## config.mk

```make
export PLATFORM = ihp-sg13g2
export DESIGN_NAME = z80_alu16_seq
export DESIGN_NICKNAME = d
export VERILOG_FILES = /design/src/rtl/z80_alu16_seq.sv
export SDC_FILE = /design/constraint.sdc
export NUM_CORES = 1
export LEC_CHECK = 0
export BUFFER_PORTS_ARGS = -buffer_cell sg13g2_buf_2
export CORE_MARGIN = 30
export CORE_UTILIZATION = 45
export CTS_CLUSTER_DIAMETER = 50
export DETAILED_ROUTE_END_ITERATION = 7
export PLACE_DENSITY = 0.72
export SETUP_SLACK_MARGIN = 0.5
export SYNTH_ARGS = -nofsm -noshare
export SYNTH_HDL_FRONTEND = slang
export SYNTH_SLANG_ARGS = --single-unit
```

## constraint.sdc

```tcl
create_clock -name clk -period 2.3 [get_ports clk]
set_clock_uncertainty 0.15 [all_clocks]
set_input_delay 0.23 -clock clk [delete_from_list [all_inputs] [get_ports clk]]
set_output_delay 0.23 -clock clk [all_outputs]
set_load 0.1 [all_outputs]
```

## src/rtl/z80_alu16_seq.sv

```systemverilog
// ---------------------------------------------------------------------------
// z80_alu16_seq
//
// Multi-cycle sequencer for the Z80 16-bit ADD / ADC / SBC on register pairs.
// One 8-bit adder is used twice (low byte, then high byte). The carry is
// chained between the two passes. The operation is then padded so that `done`
// always lands exactly LATENCY clocks after the accepting edge. This matches
// the M-cycle timing of ADD HL/IX/IY,ss, ADC HL,ss and SBC HL,ss.
//
// Parameters
//   LATENCY   clocks from accept to done, legal range 2..15
//
// Ports
//   clk       in   system clock
//   reset     in   synchronous, active-high reset
//   start     in   request, accepted when idle or in the completion cycle
//   op        in   00 ADD, 01 ADC, 10 SBC, 11 illegal
//   operand1  in   destination pair value (HL/IX/IY)
//   operand2  in   source pair value
//   f_in      in   current F, {S,Z,5,H,3,PV,N,C}
//   busy      out  operation in flight
//   done      out  one-cycle completion pulse
//   illegal   out  pulses with done when op=11
//   result    out  16-bit result, held until the next completion
//   f_out     out  new F, held until the next completion
// ---------------------------------------------------------------------------
module z80_alu16_seq #(
  parameter int LATENCY = 7
) (
  input  logic        clk,
  input  logic        reset,
  input  logic        start,
  input  logic [1:0]  op,
  input  logic [15:0] operand1,
  input  logic [15:0] operand2,
  input  logic [7:0]  f_in,
  output logic        busy,
  output logic        done,
  output logic        illegal,
  output logic [15:0] result,
  output logic [7:0]  f_out
);

  typedef enum logic [1:0] {
    IDLE = 2'd0,
    LO   = 2'd1,
    HI   = 2'd2,
    PAD  = 2'd3
  } state_t;

  localparam logic [1:0] OP_ADD = 2'b00;
  localparam logic [1:0] OP_ADC = 2'b01;
  localparam logic [1:0] OP_SBC = 2'b10;
  localparam logic [1:0] OP_ILL = 2'b11;

  // The counter value on the cycle whose closing edge completes the operation.
  localparam logic [3:0] LAT_CNT = 4'(LATENCY);

  // Control state.
  state_t      state_q, state_d;
  logic [3:0]  cnt_q, cnt_d;

  // Operation latched at accept.
  // b holds the effective addend, already inverted for SBC.
  logic [1:0]  op_q, op_d;
  logic [15:0] a_q, a_d;
  logic [15:0] b_q, b_d;
  logic        cin_q, cin_d;
  logic [7:0]  fin_q, fin_d;

  // Results of the low and high adder passes.
  logic [7:0]  lo_q, lo_d;
  logic        c7_q, c7_d;
  logic [7:0]  hi_q, hi_d;
  logic        h_q, h_d;
  logic        c_q, c_d;
  logic        v_q, v_d;

  // Registered outputs.
  logic        busy_q, busy_d;
  logic        done_q, done_d;
  logic        illegal_q, illegal_d;
  logic [15:0] result_q, result_d;
  logic [7:0]  fout_q, fout_d;

  // Shared adder, low pass and high pass.
  logic [8:0]  lo_sum;
  logic [8:0]  hi_sum;
  logic        h_now, c_now, v_now;

  // Final high byte and carries, selected from the live pass or the registered pass.
  logic [7:0]  hi_fin;
  logic        h_fin, c_fin, v_fin;
  logic [15:0] r_fin;
  logic [7:0]  flags_fin;
  logic [15:0] res_fin;
  logic        complete;
  logic        accept;

  always_comb begin
    lo_sum = {1'b0, a_q[7:0]}  + {1'b0, b_q[7:0]}  + {8'd0, cin_q};
    hi_sum = {1'b0, a_q[15:8]} + {1'b0, b_q[15:8]} + {8'd0, c7_q};

    // Carry out of bit 11 is the carry into bit 12.
    // Recover it from the sum bit: s = a ^ b ^ carry_in.
    h_now  = a_q[12] ^ b_q[12] ^ hi_sum[4];
    c_now  = hi_sum[8];
    // Overflow is the carry into bit 15 XOR the carry out of bit 15.
    v_now  = (a_q[15] ^ b_q[15] ^ hi_sum[7]) ^ hi_sum[8];
  end

  always_comb begin
    // With LATENCY=2 the high pass completes on the same edge it is computed.
    // The live adder values must then be used instead of the registered ones.
    if (state_q == HI) begin
      hi_fin = hi_sum[7:0];
      h_fin  = h_now;
      c_fin  = c_now;
      v_fin  = v_now;
    end else begin
      hi_fin = hi_q;
      h_fin  = h_q;
      c_fin  = c_q;
      v_fin  = v_q;
    end
    r_fin = {hi_fin, lo_q};

    res_fin = r_fin;
    case (op_q)
      OP_ADD: flags_fin = {fin_q[7:5], h_fin, fin_q[3:2], 1'b0, c_fin};
      OP_ADC: flags_fin = {r_fin[15], (r_fin == 16'h0000), r_fin[13], h_fin,
                           r_fin[11], v_fin, 1'b0, c_fin};
      // The adder computed a + ~b + ~cin.
      // Its carries are therefore the complement of the borrows.
      OP_SBC: flags_fin = {r_fin[15], (r_fin == 16'h0000), r_fin[13], ~h_fin,
                           r_fin[11], v_fin, 1'b1, ~c_fin};
      default: begin
        flags_fin = fin_q;
        res_fin   = a_q;
      end
    endcase
  end

  always_comb begin
    if (LATENCY == 2) begin
      complete = (state_q == HI);
    end else begin
      complete = (state_q == PAD) && (cnt_q == LAT_CNT);
    end
    // The completion cycle also frees the unit, which allows back-to-back issue.
    accept = start && ((state_q == IDLE) || complete);
  end

  always_comb begin
    state_d   = state_q;
    cnt_d     = cnt_q;
    op_d      = op_q;
    a_d       = a_q;
    b_d       = b_q;
    cin_d     = cin_q;
    fin_d     = fin_q;
    lo_d      = lo_q;
    c7_d      = c7_q;
    hi_d      = hi_q;
    h_d       = h_q;
    c_d       = c_q;
    v_d       = v_q;
    busy_d    = busy_q;
    done_d    = 1'b0;
    illegal_d = 1'b0;
    result_d  = result_q;
    fout_d    = fout_q;

    case (state_q)
      LO: begin
        lo_d    = lo_sum[7:0];
        c7_d    = lo_sum[8];
        cnt_d   = cnt_q + 4'd1;
        state_d = HI;
      end
      HI: begin
        hi_d    = hi_sum[7:0];
        h_d     = h_now;
        c_d     = c_now;
        v_d     = v_now;
        cnt_d   = cnt_q + 4'd1;
        state_d = PAD;
      end
      PAD: begin
        cnt_d   = cnt_q + 4'd1;
      end
      default: ;
    endcase

    if (complete) begin
      done_d    = 1'b1;
      illegal_d = (op_q == OP_ILL);
      result_d  = res_fin;
      fout_d    = flags_fin;
      busy_d    = 1'b0;
      cnt_d     = 4'd0;
      state_d   = IDLE;
    end

    if (accept) begin
      op_d    = op;
      a_d     = operand1;
      b_d     = (op == OP_SBC) ? ~operand2 : operand2;
      case (op)
        OP_ADC:  cin_d = f_in[0];
        OP_SBC:  cin_d = ~f_in[0];
        default: cin_d = 1'b0;
      endcase
      fin_d   = f_in;
      cnt_d   = 4'd1;
      busy_d  = 1'b1;
      state_d = LO;
    end
  end

  always_ff @(posedge clk) begin
    if (reset) begin
      state_q   <= IDLE;
      cnt_q     <= 4'd0;
      op_q      <= OP_ADD;
      a_q       <= 16'h0000;
      b_q       <= 16'h0000;
      cin_q     <= 1'b0;
      fin_q     <= 8'h00;
      lo_q      <= 8'h00;
      c7_q      <= 1'b0;
      hi_q      <= 8'h00;
      h_q       <= 1'b0;
      c_q       <= 1'b0;
      v_q       <= 1'b0;
      busy_q    <= 1'b0;
      done_q    <= 1'b0;
      illegal_q <= 1'b0;
      result_q  <= 16'h0000;
      fout_q    <= 8'h00;
    end else begin
      state_q   <= state_d;
      cnt_q     <= cnt_d;
      op_q      <= op_d;
      a_q       <= a_d;
      b_q       <= b_d;
      cin_q     <= cin_d;
      fin_q     <= fin_d;
      lo_q      <= lo_d;
      c7_q      <= c7_d;
      hi_q      <= hi_d;
      h_q       <= h_d;
      c_q       <= c_d;
      v_q       <= v_d;
      busy_q    <= busy_d;
      done_q    <= done_d;
      illegal_q <= illegal_d;
      result_q  <= result_d;
      fout_q    <= fout_d;
    end
  end

  assign busy    = busy_q;
  assign done    = done_q;
  assign illegal = illegal_q;
  assign result  = result_q;
  assign f_out   = fout_q;

endmodule

```

==> results of run 1 <==
flip-flops by register name (all words and copies together) (netlist names), 4 cells and up:
name    flops
cnt_q       4
f_out       8
a_q        16
lo_q        8
hi_q        8
result     16
b_q        16
fin_q       8
critical path: stages (launching register included):
cell and delay, ns:
sg13g2_dfrbpq_1 0.26, sg13g2_nor2b_1 0.14, sg13g2_nand4_1 0.19, sg13g2_nor2_2 0.12, sg13g2_buf_2 0.15, sg13g2_nor2_1 0.07, sg13g2_nor3_1 0.17, sg13g2_and4_1 0.20
sg13g2_nand4_1 0.12, sg13g2_o21ai_1 0.11
routing by layer:
layer / vias to the layer above / global-route usage / routed length, um
Metal3: 101 / 0.0989 / 9050
Metal4: 4 / 0 / 484
Metal1: 2684 / - / -
Metal2: 2232 / 0.152 / 11100
Metal5: - / 0 / 8
timing repair:
action	CTS	global route
pin swaps	1	9
resized for setup	2	7
endpoints found under the setup margin	19	24
setup buffers	4	15
hold buffers	28	0
endpoints found under the hold margin	27	0
final cells by class:
class                   count  area [um2]  area share
tie cells                  96         697      0.0553
multi-input cells         508        4710       0.373
flip-flops and latches     96        4710       0.374
clock buffers              17         749      0.0594
repair buffers            174        1670       0.133
inverters                  13        70.8     0.00561
power by group:
part	switching, uW	internal (uW)	total [uW]
clock network	486	1040	1530
registers	52.3	2360	2410
logic	223	169	392
total	761	3570	4330
worst max-delay path by stage:
stage	startpoint	endpoint	depth (start not counted)	slack, ns
after CTS	a_q[9]$_SDFFE_PP0P_	f_out[6]$_SDFFE_PP0P_	7	0.53
after floorplan	a_q[9]$_SDFFE_PP0P_	f_out[6]$_SDFFE_PP0P_	9	0.72
after global routing	state_q[0]$_SDFFE_PP0P_	f_out[6]$_SDFFE_PP0P_	9	0.39
after detailed placement	state_q[0]$_SDFFE_PP0P_	fin_q[1]$_SDFFE_PP0P_	8	0.45
after global placement	state_q[0]$_SDFFE_PP0P_	a_q[13]$_SDFFE_PP0P_	8	0.46
final	state_q[0]$_SDFFE_PP0P_	f_out[6]$_SDFFE_PP0P_	9	0.50
logic make-up after synthesis:
| family | after synthesis |
|---|---|
| and+or+nand+nor | 307 |
| AOI/OAI and AO/OA | 155 |
| DFF | 96 |
| buffers and inverters | 75 |
| xor gates and xnor gates | 45 |
| muxes | 1 |
| other | 1 |
stage by stage:
| stage | hold WS, ns | power [uW] | instances |
|---|---|---|---|
| floorplan | 0.125 | 2690 | 775 |
| global placement | 0.136 | 2770 | 840 |
| detailed placement | 0.139 | 2770 | 840 |
| CTS | 0.0171 | 4340 | 889 |
| global route | 0.0264 | 4470 | 904 |
| finish | 0.0415 | 4330 | 904 |
synthesized netlist by cell type, drive strengths merged (9+ instances only):
library cell    n
a21oi          95
buf            62
xor2           11
nand3          15
nor3           25
nand2         118
nor2           95
and2            9
nor2b           9
xnor2          34
a221oi         11
dfrbpq         96
o21ai          39
inv            13
==> tab_implementation.tex, run 1 <==
\begin{tabular}{lr}
\hline
Metric & Value \\
\hline
\multicolumn{2}{l}{\textbf{Critical path}} \\
Setup Crit Path Kind & reg2reg \\
Worst Reg2Reg Path Length in Cells & 9 \\
Reg2Reg Setup Slack & 0.50 ns \\
Sort of element at the end of the critical path & flop \\
Critical Path Source Type & flop \\
Startpoint of the most critical register-to-register path & state\_q[0]\$\_SDFFE\_PP0P\_ \\
Reg2reg end & f\_out[6]\$\_SDFFE\_PP0P\_ \\
Crit path arrival time & 1.82 ns \\
Worst-path maximum fanout & 8 \\
WP data required & 2.31 ns \\
\multicolumn{2}{l}{\textbf{Finish}} \\
Diode insertion count for antenna repair & 0 \\
Fraction of layout instances using a drive strength above 1 & 0.127 \\
Layout area overhead & 25.1\% \\
Number of nets in the finished design & 951 \\
Fill count & 1232 \\
Area of all placed cells without fillers & 0.0126 mm2 \\
Final design utilization & 0.573 \\
Most common cell after layout, fill and taps aside & sg13g2\_nand2\_1 \\
Leading cell types in the layout, fill and taps excluded & sg13g2\_nand2\_1 (118), sg13g2\_tiehi (96), sg13g2\_a21oi\_1 (94), sg13g2\_nor2\_1 (91), sg13g2\_dfrbpq\_1 (91) \\
\multicolumn{2}{l}{\textbf{Timing}} \\
Max Transition Viols Final & 0 \\
Minimum setup slack in the final design & 0.496 ns \\
Timing-limited maximum frequency & 554 MHz \\
Unrepaired setup endpoints after global routing & true \\
Final critical path time including I/O delays and setup & 1.80 ns \\
Worst Max-Slew Pin Slew & 0.273 ns \\
Final hold violations & 0 \\
Max-fanout violation count & 1 \\
Final worst path period share & 0.784 \\
Sum of negative setup slack & 0 ns \\
Max\_slew headroom & 0.891 \\
Count of endpoints failing setup in the final report & 0 \\
\multicolumn{2}{l}{\textbf{Yosys}} \\
Post-synthesis mux area share & 0.00180 \\
Syn\_area\_per\_cell & 14.8 um2 \\
Most used DFF post-synth & sg13g2\_dfrbpq\_1 \\
Cells after synthesis & 680 \\
Xor/xnor share of the synthesized area & 0.0648 \\
Largest family of logic cells by synthesized area & simple AND/OR/NAND/NOR gates \\
Proportion of synthesized chip area in sequential cells & 0.467 \\
Largest area contributor in the netlist & sg13g2\_dfrbpq\_1 \\
Compound-gate portion of the synthesized area & 0.149 \\
Cell area after technology mapping & 0.0101 mm2 \\
Basic-gate share of the synthesized area counting and, or, nand and nor cells & 0.250 \\
Synth warnings & 1 \\
Portion of synthesized cell area occupied by the leading cell type & 0.467 \\
Yosys reg bits & 96 \\
Count of distinct cell types in the synthesized netlist & 36 \\
Leading cell types by total area after synthesis & sg13g2\_dfrbpq\_1 (47\%), sg13g2\_nand2\_1 (8.5\%), sg13g2\_a21oi\_1 (8.5\%) \\
\multicolumn{2}{l}{\textbf{Hold path}} \\
Worst min-delay path startpoint & operand2[0] \\
Worst hold path endpoint & b\_q[0]\$\_SDFFE\_PP0P\_ \\
Class of the tightest hold or removal check & in2reg \\
Depth of the worst hold-timing path & 5 \\
\multicolumn{2}{l}{\textbf{Clock tree}} \\
Bufs on Longest Clock Path & 2 \\
Sink Count & 96 \\
Clock latency on the worst-skew pair & 0.30 ns \\
CTS tree & done \\
Number of levels in the clock H-tree & 4 \\
Inserted Clock Buffers & 17 \\
CTS clock-pin slew for the worst setup and hold paths & 0.03 ns \\
CTS Root Cell & sg13g2\_buf\_8 \\
\multicolumn{2}{l}{\textbf{Floorplan}} \\
Number of rows in the core area & 39 \\
IO Count & 72 \\
Die ar. & 0.0440 mm2 \\
Well-Tap Cells & 0 \\
Starting density of the core & 0.458 \\
Chip width & 210 um \\
Core footprint & 0.0220 mm2 \\
Chip Height & 210 um \\
\multicolumn{2}{l}{\textbf{Place}} \\
Instance area after placement & 0.0112 mm2 \\
DP Wirelength & 15.9 mm \\
Minimum setup slack after placement & 0.455 ns \\
Number of buffers added on ports & 71 \\
GPL Wtd Cong & 0.516 \\
\multicolumn{2}{l}{\textbf{Job}} \\
Maximum capacitance violations & 0 \\
\multicolumn{2}{l}{\textbf{Run status}} \\
Violated checks & fanout limit \\
Status & finished, violations left \\
\multicolumn{2}{l}{\textbf{Global routing}} \\
Wire length of the first global-routing pass & 31.4 mm \\
Maximum number of pins on one net before global-route repair & 17 \\
GRT Resource Usage Total & 0.0613 \\
Antenna violations before repair & 0 \\
Grt ovf & 0 \\
Vias in the first global route & 4929 \\
\multicolumn{2}{l}{\textbf{Detailed routing}} \\
Routed Antenna Nets & 0 \\
Drt total wl & 20.7 mm \\
Number of violations reported at the end of detailed-routing iteration 0 & 249 \\
DR WL/cell & 22.9 um \\
Post-route DRC & 0 \\
Via count & 5021 \\
Drt pass-1 iters & 4 \\
Via density & 5.55 \\
\multicolumn{2}{l}{\textbf{Power}} \\
Power density relative to cell area & 343 mW/mm2 \\
Static leakage & 0.651 uW \\
Highest ir drop seen on vdd & 4210 uV \\
\hline
\end{tabular}
(Power assumes the default switching activity.)
==> run 2, diff against run 1 <==
==> constraint.sdc (replaced) <==
create_clock -name clk -period 1.9 [get_ports clk]
set_clock_uncertainty 0.15 [all_clocks]
set_input_delay 0.19 -clock clk [delete_from_list [all_inputs] [get_ports clk]]
set_output_delay 0.19 -clock clk [all_outputs]
set_load 0.1 [all_outputs]
==> run 2 against run 1 <==
Net effect: the flow still finishes with violations (fanout limit); total power grew 32%; critical path depth increased by 3; non-clock buffer count rose by 107; hold slack got worse by 0.017 ns; core utilization increased by 13 points; worst setup slack lost 0.32 ns; global-route usage grew 0.79 points; cell count increased by 13%; sequential share of layout area down 6.7 points; sequential power is 22% higher; design area is 22% higher; combinational power up 100%; largest power group unchanged.
==> tab_implementation.tex, run 2 (synthesized netlist as in run 1, its figures left out) <==
\begin{tabular}{lr}
\hline
Metric & Value \\
\hline
\multicolumn{2}{l}{\textbf{Run status}} \\
Status & finished, violations left \\
Violated checks & fanout limit \\
\multicolumn{2}{l}{\textbf{Detailed routing}} \\
Drt total wl & 25.7 mm (+25\%) \\
Via density & 5.67 (+2.0\%) \\
DR WL/cell & 25.1 um (+9.7\%) \\
Post-route DRC & 0 (unchanged) \\
Total length of routed Metal3 wires & 10.0 mm (+11\%) \\
Via count & 5815 (+16\%) \\
Wire length the detailed router placed on Metal2 & 14.0 mm (+26\%) \\
Amount of wire on Metal4 after detailed routing & 1.71 mm (+250\%) \\
Number of violations reported at the end of detailed-routing iteration 0 & 295 (+18\%) \\
Routed Antenna Nets & 0 (unchanged) \\
Drt pass-1 iters & 4 (unchanged) \\
Highest routed metal layer & Metal5 \\
\multicolumn{2}{l}{\textbf{Place}} \\
GPL Wtd Cong & 0.522 (+1.1\%) \\
Instance area after placement & 0.0113 mm2 (+0.81\%) \\
Number of buffers added on ports & 71 (unchanged) \\
Minimum setup slack after placement & 0.148 ns (-0.307 ns) \\
DP Wirelength & 16.0 mm (+0.42\%) \\
\multicolumn{2}{l}{\textbf{Global routing}} \\
Antenna violations before repair & 0 (unchanged) \\
Grt ovf & 0 (unchanged) \\
Maximum number of pins on one net before global-route repair & 17 (unchanged) \\
Vias in the first global route & 5408 (+9.7\%) \\
GRT Resource Usage Total & 0.0692 (+0.00791) \\
Wire length of the first global-routing pass & 35.6 mm (+13\%) \\
\multicolumn{2}{l}{\textbf{Clock tree}} \\
CTS Root Cell & sg13g2\_buf\_8 \\
Clock latency on the worst-skew pair & 0.30 ns (about the same) \\
CTS clock-pin slew for the worst setup and hold paths & 0.03 ns (about the same) \\
CTS tree & done \\
Sink Count & 96 (unchanged) \\
Inserted Clock Buffers & 17 (unchanged) \\
Bufs on Longest Clock Path & 2 (unchanged) \\
Number of levels in the clock H-tree & 4 (unchanged) \\
\multicolumn{2}{l}{\textbf{Floorplan}} \\
Well-Tap Cells & 0 (unchanged) \\
Number of rows in the core area & 39 (unchanged) \\
Chip Height & 210 um (unchanged) \\
Starting density of the core & 0.458 (unchanged) \\
IO Count & 72 (unchanged) \\
Chip width & 210 um (unchanged) \\
Die ar. & 0.0440 mm2 (unchanged) \\
Core footprint & 0.0220 mm2 (unchanged) \\
\multicolumn{2}{l}{\textbf{Finish}} \\
Most common cell after layout, fill and taps aside & sg13g2\_buf\_1 \\
Leading cell types in the layout, fill and taps excluded & sg13g2\_buf\_1 (115), sg13g2\_buf\_2 (103), sg13g2\_tiehi (96), sg13g2\_dfrbpq\_1 (81), sg13g2\_nand2\_1 (74) \\
Diode insertion count for antenna repair & 0 (unchanged) \\
Number of nets in the finished design & 1058 (+11\%) \\
Fraction of layout instances using a drive strength above 1 & 0.337 (+0.210) \\
Area of all placed cells without fillers & 0.0154 mm2 (+22\%) \\
Layout area overhead & 53.0\% \\
Fill count & 919 (-25\%) \\
\multicolumn{2}{l}{\textbf{Timing}} \\
Worst Max-Slew Pin Slew & 0.323 ns (+0.0502 ns) \\
Minimum setup slack in the final design & 0.175 ns (-0.321 ns) \\
Max-fanout violation count & 1 (unchanged) \\
Final worst path period share & 0.908 (+0.123) \\
Final hold violations & 0 (unchanged) \\
Timing-limited maximum frequency & 580 MHz (+4.6\%) \\
Max\_slew headroom & 0.871 (-0.0200) \\
Sum of negative setup slack & 0 ns (unchanged) \\
Max Transition Viols Final & 0 (unchanged) \\
Unrepaired setup endpoints after global routing & true \\
Final critical path time including I/O delays and setup & 1.73 ns (-0.0792 ns) \\
Count of endpoints failing setup in the final report & 0 (unchanged) \\
\multicolumn{2}{l}{\textbf{Power}} \\
Static leakage & 0.564 uW (-13\%) \\
Final Total Pwr & 5720 uW (+32\%) \\
Highest ir drop seen on vdd & 5020 uV (+19\%) \\
Clock power share & 0.349 (-0.004) \\
Sw Ratio & 0.193 (+0.0171) \\
Sw power & 1100 uW (+45\%) \\
Register share of total power & 0.511 (-0.046) \\
Int Power & 4620 uW (+29\%) \\
Power density relative to cell area & 371 mW/mm2 (+8.1\%) \\
Part of the power in combinational logic & 0.139 (+0.048) \\
\multicolumn{2}{l}{\textbf{Job}} \\
Maximum capacitance violations & 0 (unchanged) \\
\multicolumn{2}{l}{\textbf{Critical path}} \\
WP data required & 1.92 ns (-0.39 ns) \\
Crit path arrival time & 1.74 ns (-0.08 ns) \\
Sort of element at the end of the critical path & flop \\
Worst-path maximum fanout & 4 (-4) \\
Critical Path Source Type & flop \\
Setup Crit Path Kind & reg2reg \\
\multicolumn{2}{l}{\textbf{Hold path}} \\
Class of the tightest hold or removal check & in2reg \\
\hline
\end{tabular}
run 2: changes by cell type in the layout (fill, tap and decap cells not counted), sizes merged:
cell         delta
buf           +111
dlygate4sd3    +11
run 2: path summary, 6_finish.rpt:
kind | start | to | slack [ns] | cells past startpoint
worst max-delay path | state_q[0]$_SDFFE_PP0P_ | f_out[1]$_SDFFE_PP0P_ | 0.17 | 12
worst min-delay path | operand2[8] | b_q[8]$_SDFFE_PP0P_ | 0.02 | 5
worst max register to register | state_q[0]$_SDFFE_PP0P_ | f_out[1]$_SDFFE_PP0P_ | 0.17 | 12
worst min register to register | a_q[12]$_SDFFE_PP0P_ | a_q[12]$_SDFFE_PP0P_ | 0.15 | 2
run 2: area by class of cell:
type | instances | area (um2) | area share
clock buffers | 32 | 858 | 0.0557
tie cells | 96 | 697 | 0.0452
multi-input cells | 508 | 5410 | 0.351
repair buffers | 281 | 3650 | 0.237
flip-flops and latches | 96 | 4730 | 0.307
inverters | 13 | 72.6 | 0.00471
run 2: through the flow:
step | hold WS [ns] | std cells | utilization
final | 0.0248 | 1026 | 0.701
after CTS | 0.00151 | 981 | 0.621
after floorplan | 0.125 | 775 | -
after global placement | 0.136 | 846 | 0.514
after detailed placement | 0.138 | 846 | 0.514
after global routing | 0.00827 | 1026 | 0.701
run 2: what timing repair did:
action | in CTS | in global routing
setup buffers | 65 | 44
hold buffers | 38 | 1
hold endpoints to repair | 38 | 1
resized for setup | 74 | 213
setup endpoints to repair | 81 | 88
pin swaps | 37 | 95
run 2: worst max-delay path, stage by stage (launching register included):
cell             delay (ns)
sg13g2_dfrbpq_2        0.19
sg13g2_nor2b_2         0.12
sg13g2_nand4_1         0.17
sg13g2_buf_2           0.14
sg13g2_nor2_2          0.10
sg13g2_buf_1           0.10
sg13g2_buf_1           0.08
sg13g2_buf_1           0.08
sg13g2_buf_1           0.08
sg13g2_buf_2           0.10
sg13g2_buf_8           0.07
sg13g2_nand3_1         0.10
sg13g2_a21oi_1         0.11
run 2: metal layers:
metal,up-vias,GRT usage
Metal1,2928,-
Metal2,2638,0.184
Metal3,247,0.101
Metal4,2,0.00167
Metal5,-,0
run 2: power by group through the flow:
stage	registers (uW)	clock network (uW)	logic (uW)
after floorplan	2910	0	347
after global placement	2940	0	423
after detailed placement	2940	0	428
after CTS	2920	2020	573
after global routing	2930	2100	856
final	2930	2000	797
==> run 3, diff against run 2 <==
--- a/config.mk
+++ b/config.mk
@@ -5,13 +5,14 @@
 export SDC_FILE = /design/constraint.sdc
 export NUM_CORES = 1
 export LEC_CHECK = 0
+export ABC_AREA = 1
 export BUFFER_PORTS_ARGS = -buffer_cell sg13g2_buf_2
 export CORE_MARGIN = 30
 export CORE_UTILIZATION = 45
 export CTS_CLUSTER_DIAMETER = 50
 export DETAILED_ROUTE_END_ITERATION = 7
-export PLACE_DENSITY = 0.72
-export SETUP_SLACK_MARGIN = 0.5
+export PLACE_DENSITY = 0.73
+export SETUP_SLACK_MARGIN = 0.02
 export SYNTH_ARGS = -nofsm -noshare
 export SYNTH_HDL_FRONTEND = slang
 export SYNTH_SLANG_ARGS = --single-unit
==> constraint.sdc (replaced) <==
create_clock -name clk -period 1.85 [get_ports clk]
set_clock_uncertainty 0.15 [all_clocks]
set_input_delay 0.185 -clock clk [delete_from_list [all_inputs] [get_ports clk]]
set_output_delay 0.185 -clock clk [all_outputs]
set_load 0.1 [all_outputs]
==> run 3 against run 2 <==
Net effect: non-clock buffer count decreased by 136; total power decreased by 4.6%; largest power group unchanged; highest routed layer is now Metal4; critical path depth increased by 6; the flow still finishes with violations (fanout limit); critical endpoint is now f_out[7]$_SDFFE_PP0P_; register-to-register slack got worse by 0.02 ns.
==> tab_implementation.tex, run 3 <==
\begin{tabular}{lr}
\hline
Metric & Value \\
\hline
\multicolumn{2}{l}{\textbf{Run status}} \\
Status & finished, violations left \\
Violated checks & fanout limit \\
\multicolumn{2}{l}{\textbf{Global routing}} \\
Vias in the first global route & 4134 (-24\%) \\
Maximum number of pins on one net before global-route repair & 17 (unchanged) \\
GRT Resource Usage Total & 0.0613 (-0.00789) \\
Antenna violations before repair & 0 (unchanged) \\
Wire length of the first global-routing pass & 27.3 mm (-23\%) \\
Grt ovf & 0 (unchanged) \\
\multicolumn{2}{l}{\textbf{Finish}} \\
Leading cell types in the layout, fill and taps excluded & sg13g2\_dfrbpq\_1 (96), sg13g2\_tiehi (96), sg13g2\_o21ai\_1 (76), sg13g2\_buf\_2 (76), sg13g2\_inv\_1 (70) \\
Fill count & 973 (+5.9\%) \\
Fraction of layout instances using a drive strength above 1 & 0.162 (-0.175) \\
Area of the multi-input gates & 0.00342 mm2 (-37\%) \\
Layout area overhead & 31.5\% \\
Area of all sequential standard cells & 0.00470 mm2 (-0.58\%) \\
Diode insertion count for antenna repair & 0 (unchanged) \\
Number of nets in the finished design & 832 (-21\%) \\
Area of all placed cells without fillers & 0.0115 mm2 (-25\%) \\
\multicolumn{2}{l}{\textbf{Yosys}} \\
Yosys reg bits & 96 (unchanged) \\
Most used DFF post-synth & sg13g2\_dfrbpq\_1 \\
Most common cell in the netlist & sg13g2\_dfrbpq\_1 \\
Xor/xnor share of the synthesized area & 0.0730 (+0.00820) \\
Leading cell types by total area after synthesis & sg13g2\_dfrbpq\_1 (54\%), sg13g2\_o21ai\_1 (7.9\%), sg13g2\_a21oi\_1 (7.2\%) \\
Post-synthesis mux area share & 0 (-0.00180) \\
Synth warnings & 1 (unchanged) \\
Largest area contributor in the netlist & sg13g2\_dfrbpq\_1 \\
Commonest cells in the synthesized netlist & sg13g2\_dfrbpq\_1 (96), sg13g2\_o21ai\_1 (76), sg13g2\_inv\_1 (70), sg13g2\_a21oi\_1 (69), sg13g2\_nand2\_1 (62) \\
Cell area after technology mapping & 0.00875 mm2 (-13\%) \\
Basic-gate share of the synthesized area counting and, or, nand and nor cells & 0.133 (-0.116) \\
Syn\_area\_per\_cell & 15.8 um2 (+6.5\%) \\
Count of distinct cell types in the synthesized netlist & 26 (-28\%) \\
Cells after synthesis & 554 (-19\%) \\
Largest family of logic cells by synthesized area & compound AO/OA/AOI/OAI gates \\
Proportion of synthesized chip area in sequential cells & 0.538 (+0.0710) \\
Portion of synthesized cell area occupied by the leading cell type & 0.538 (+0.0710) \\
Compound-gate portion of the synthesized area & 0.185 (+0.0355) \\
\multicolumn{2}{l}{\textbf{Timing}} \\
Max-fanout violation count & 1 (unchanged) \\
Sum of negative setup slack & 0 ns (unchanged) \\
Final worst path period share & 0.916 (+0.00811) \\
Hold Slack & 0.0187 ns (-0.00612 ns) \\
Max Transition Viols Final & 0 (unchanged) \\
Final hold violations & 0 (unchanged) \\
Unrepaired setup endpoints after global routing & false \\
Timing-limited maximum frequency & 590 MHz (+1.8\%) \\
Count of endpoints failing setup in the final report & 0 (unchanged) \\
Max\_slew headroom & 0.860 (-0.0111) \\
Final critical path time including I/O delays and setup & 1.69 ns (-0.0304 ns) \\
Worst Max-Slew Pin Slew & 0.351 ns (+0.0279 ns) \\
Minimum setup slack in the final design & 0.155 ns (-0.0196 ns) \\
\multicolumn{2}{l}{\textbf{Hold path}} \\
Worst min-delay path startpoint & operand2[6] \\
Class of the tightest hold or removal check & in2reg \\
Worst hold path endpoint & b\_q[6]\$\_SDFFE\_PP0P\_ \\
Depth of the worst hold-timing path & 4 (-1) \\
\multicolumn{2}{l}{\textbf{Critical path}} \\
Setup Crit Path Kind & reg2reg \\
Reg2Reg Setup Slack & 0.16 ns (-0.02 ns) \\
Critical Path Source Type & flop \\
Startpoint of the most critical register-to-register path & a\_q[9]\$\_SDFFE\_PP0P\_ \\
Worst Reg2Reg Path Length in Cells & 18 (+6) \\
Worst-path maximum fanout & 4 (unchanged) \\
Reg2reg end & f\_out[7]\$\_SDFFE\_PP0P\_ \\
Crit path arrival time & 1.73 ns (about the same) \\
Sort of element at the end of the critical path & flop \\
WP data required & 1.88 ns (-0.04 ns) \\
\multicolumn{2}{l}{\textbf{Detailed routing}} \\
Number of violations reported at the end of detailed-routing iteration 0 & 198 (-33\%) \\
Wire length the detailed router placed on Metal2 & 9.97 mm (-29\%) \\
Total length of routed Metal3 wires & 7.34 mm (-27\%) \\
Drt total wl & 17.8 mm (-31\%) \\
Post-route DRC & 0 (unchanged) \\
Via count & 4134 (-29\%) \\
Amount of wire on Metal4 after detailed routing & 480 um (-72\%) \\
DR WL/cell & 22.7 um (-9.7\%) \\
Routed Antenna Nets & 0 (unchanged) \\
Drt pass-1 iters & 5 (+1) \\
Via density & 5.27 (-7.1\%) \\
\multicolumn{2}{l}{\textbf{Clock tree}} \\
CTS clock-pin slew for the worst setup and hold paths & 0.03 ns (about the same) \\
CTS Root Cell & sg13g2\_buf\_8 \\
Post-CTS repair timing setup buffer count & 0 (-100\%) \\
Clock latency on the worst-skew pair & 0.30 ns (about the same) \\
Inserted Clock Buffers & 17 (unchanged) \\
Bufs on Longest Clock Path & 2 (unchanged) \\
Number of levels in the clock H-tree & 4 (unchanged) \\
Sink Count & 96 (unchanged) \\
CTS tree & done \\
\multicolumn{2}{l}{\textbf{Floorplan}} \\
IO Count & 72 (unchanged) \\
Chip width & 199 um (-4.9\%) \\
Chip Height & 199 um (-4.9\%) \\
Number of rows in the core area & 36 (-7.7\%) \\
Die ar. & 0.0398 mm2 (-9.5\%) \\
Starting density of the core & 0.463 (+0.00548) \\
Core footprint & 0.0189 mm2 (-14\%) \\
Well-Tap Cells & 0 (unchanged) \\
\multicolumn{2}{l}{\textbf{Place}} \\
Instance area after placement & 0.0103 mm2 (-9.4\%) \\
GPL Wtd Cong & 0.504 (-3.5\%) \\
Minimum setup slack after placement & 0.111 ns (-0.0362 ns) \\
Number of buffers added on ports & 71 (unchanged) \\
DP Wirelength & 13.8 mm (-13\%) \\
\multicolumn{2}{l}{\textbf{Power}} \\
Highest ir drop seen on vdd & 4160 uV (-17\%) \\
Final Total Pwr & 5460 uW (-4.6\%) \\
Static leakage & 0.535 uW (-5.1\%) \\
Power density relative to cell area & 474 mW/mm2 (+28\%) \\
\multicolumn{2}{l}{\textbf{Job}} \\
Maximum capacitance violations & 0 (unchanged) \\
\hline
\end{tabular}
[run 3: critical path, stage by stage (launching register included)]
cell	delay, ns
sg13g2_dfrbpq_1	0.21
sg13g2_xor2_1	0.17
sg13g2_nand2_2	0.08
sg13g2_nand2_2	0.05
sg13g2_nand2_2	0.05
sg13g2_nand2_2	0.05
sg13g2_nand2_2	0.05
sg13g2_nand2_2	0.06
sg13g2_nand2_2	0.05
sg13g2_nand2_2	0.05
sg13g2_nand2_2	0.06
sg13g2_nand3_1	0.06
sg13g2_nand2_2	0.08
sg13g2_nor2_2	0.09
sg13g2_nor2_1	0.06
sg13g2_a21oi_2	0.12
sg13g2_nand2_2	0.08
sg13g2_nand2_2	0.04
sg13g2_nand2_2	0.04
[run 3: per-layer routing]
| metal | part of all wire | global-route usage |
|---|---|---|
| Metal5 | 0 | 0 |
| Metal4 | 0.027 | 0 |
| Metal3 | 0.41 | 0.0918 |
| Metal2 | 0.56 | 0.161 |
[run 3: what timing repair did]
item / in CTS / in global routing
hold endpoints to repair: 34 / 0
gates resized for setup: 0 / 1
setup endpoints to repair: 0 / 7
hold buffers: 31 / 0
[run 3: stage by stage]
step                      std cells   util
after floorplan                 649      -
after global placement          737  0.543
after detailed placement        737  0.543
after CTS                       785  0.610
after global routing            785  0.610
final                           785  0.610
[run 3: cell type report]
class,count,area share
Inverter,74,0.0366
Tie cell,96,0.0605
Clock buffer,17,0.0651
Multi-Input combinational cell,357,0.297
Timing Repair Buffer,145,0.132
Sequential cell,96,0.409
[run 3: worst max path at each step]
stage	start	endpoint	slack [ns]	cells after the start
global route	cnt_q[0]$_SDFFE_PP0P_	result[11]$_SDFFE_PP0P_	0.03	11
floorplan	c7_q$_SDFFE_PP0P_	f_out[7]$_SDFFE_PP0P_	0.34	19
detailed placement	cnt_q[0]$_SDFFE_PP0P_	result[10]$_SDFFE_PP0P_	0.11	11
global placement	cnt_q[0]$_SDFFE_PP0P_	result[10]$_SDFFE_PP0P_	0.12	11
CTS	cnt_q[0]$_SDFFE_PP0P_	result[10]$_SDFFE_PP0P_	0.10	11
finish	a_q[9]$_SDFFE_PP0P_	f_out[7]$_SDFFE_PP0P_	0.16	18
[run 3: kinds of logic after synthesis]
kind of cell | Yosys count
AO/OA/AOI/OAI | 171
XOR/XNOR | 44
buffers and inverters | 100
flip-flops | 96
other | 1
AND/OR/NAND/NOR | 142
[run 3: report_power, final]
group,internal (uW),switching (uW)
registers,2970,64.4
logic,224,298
clock network,1290,605
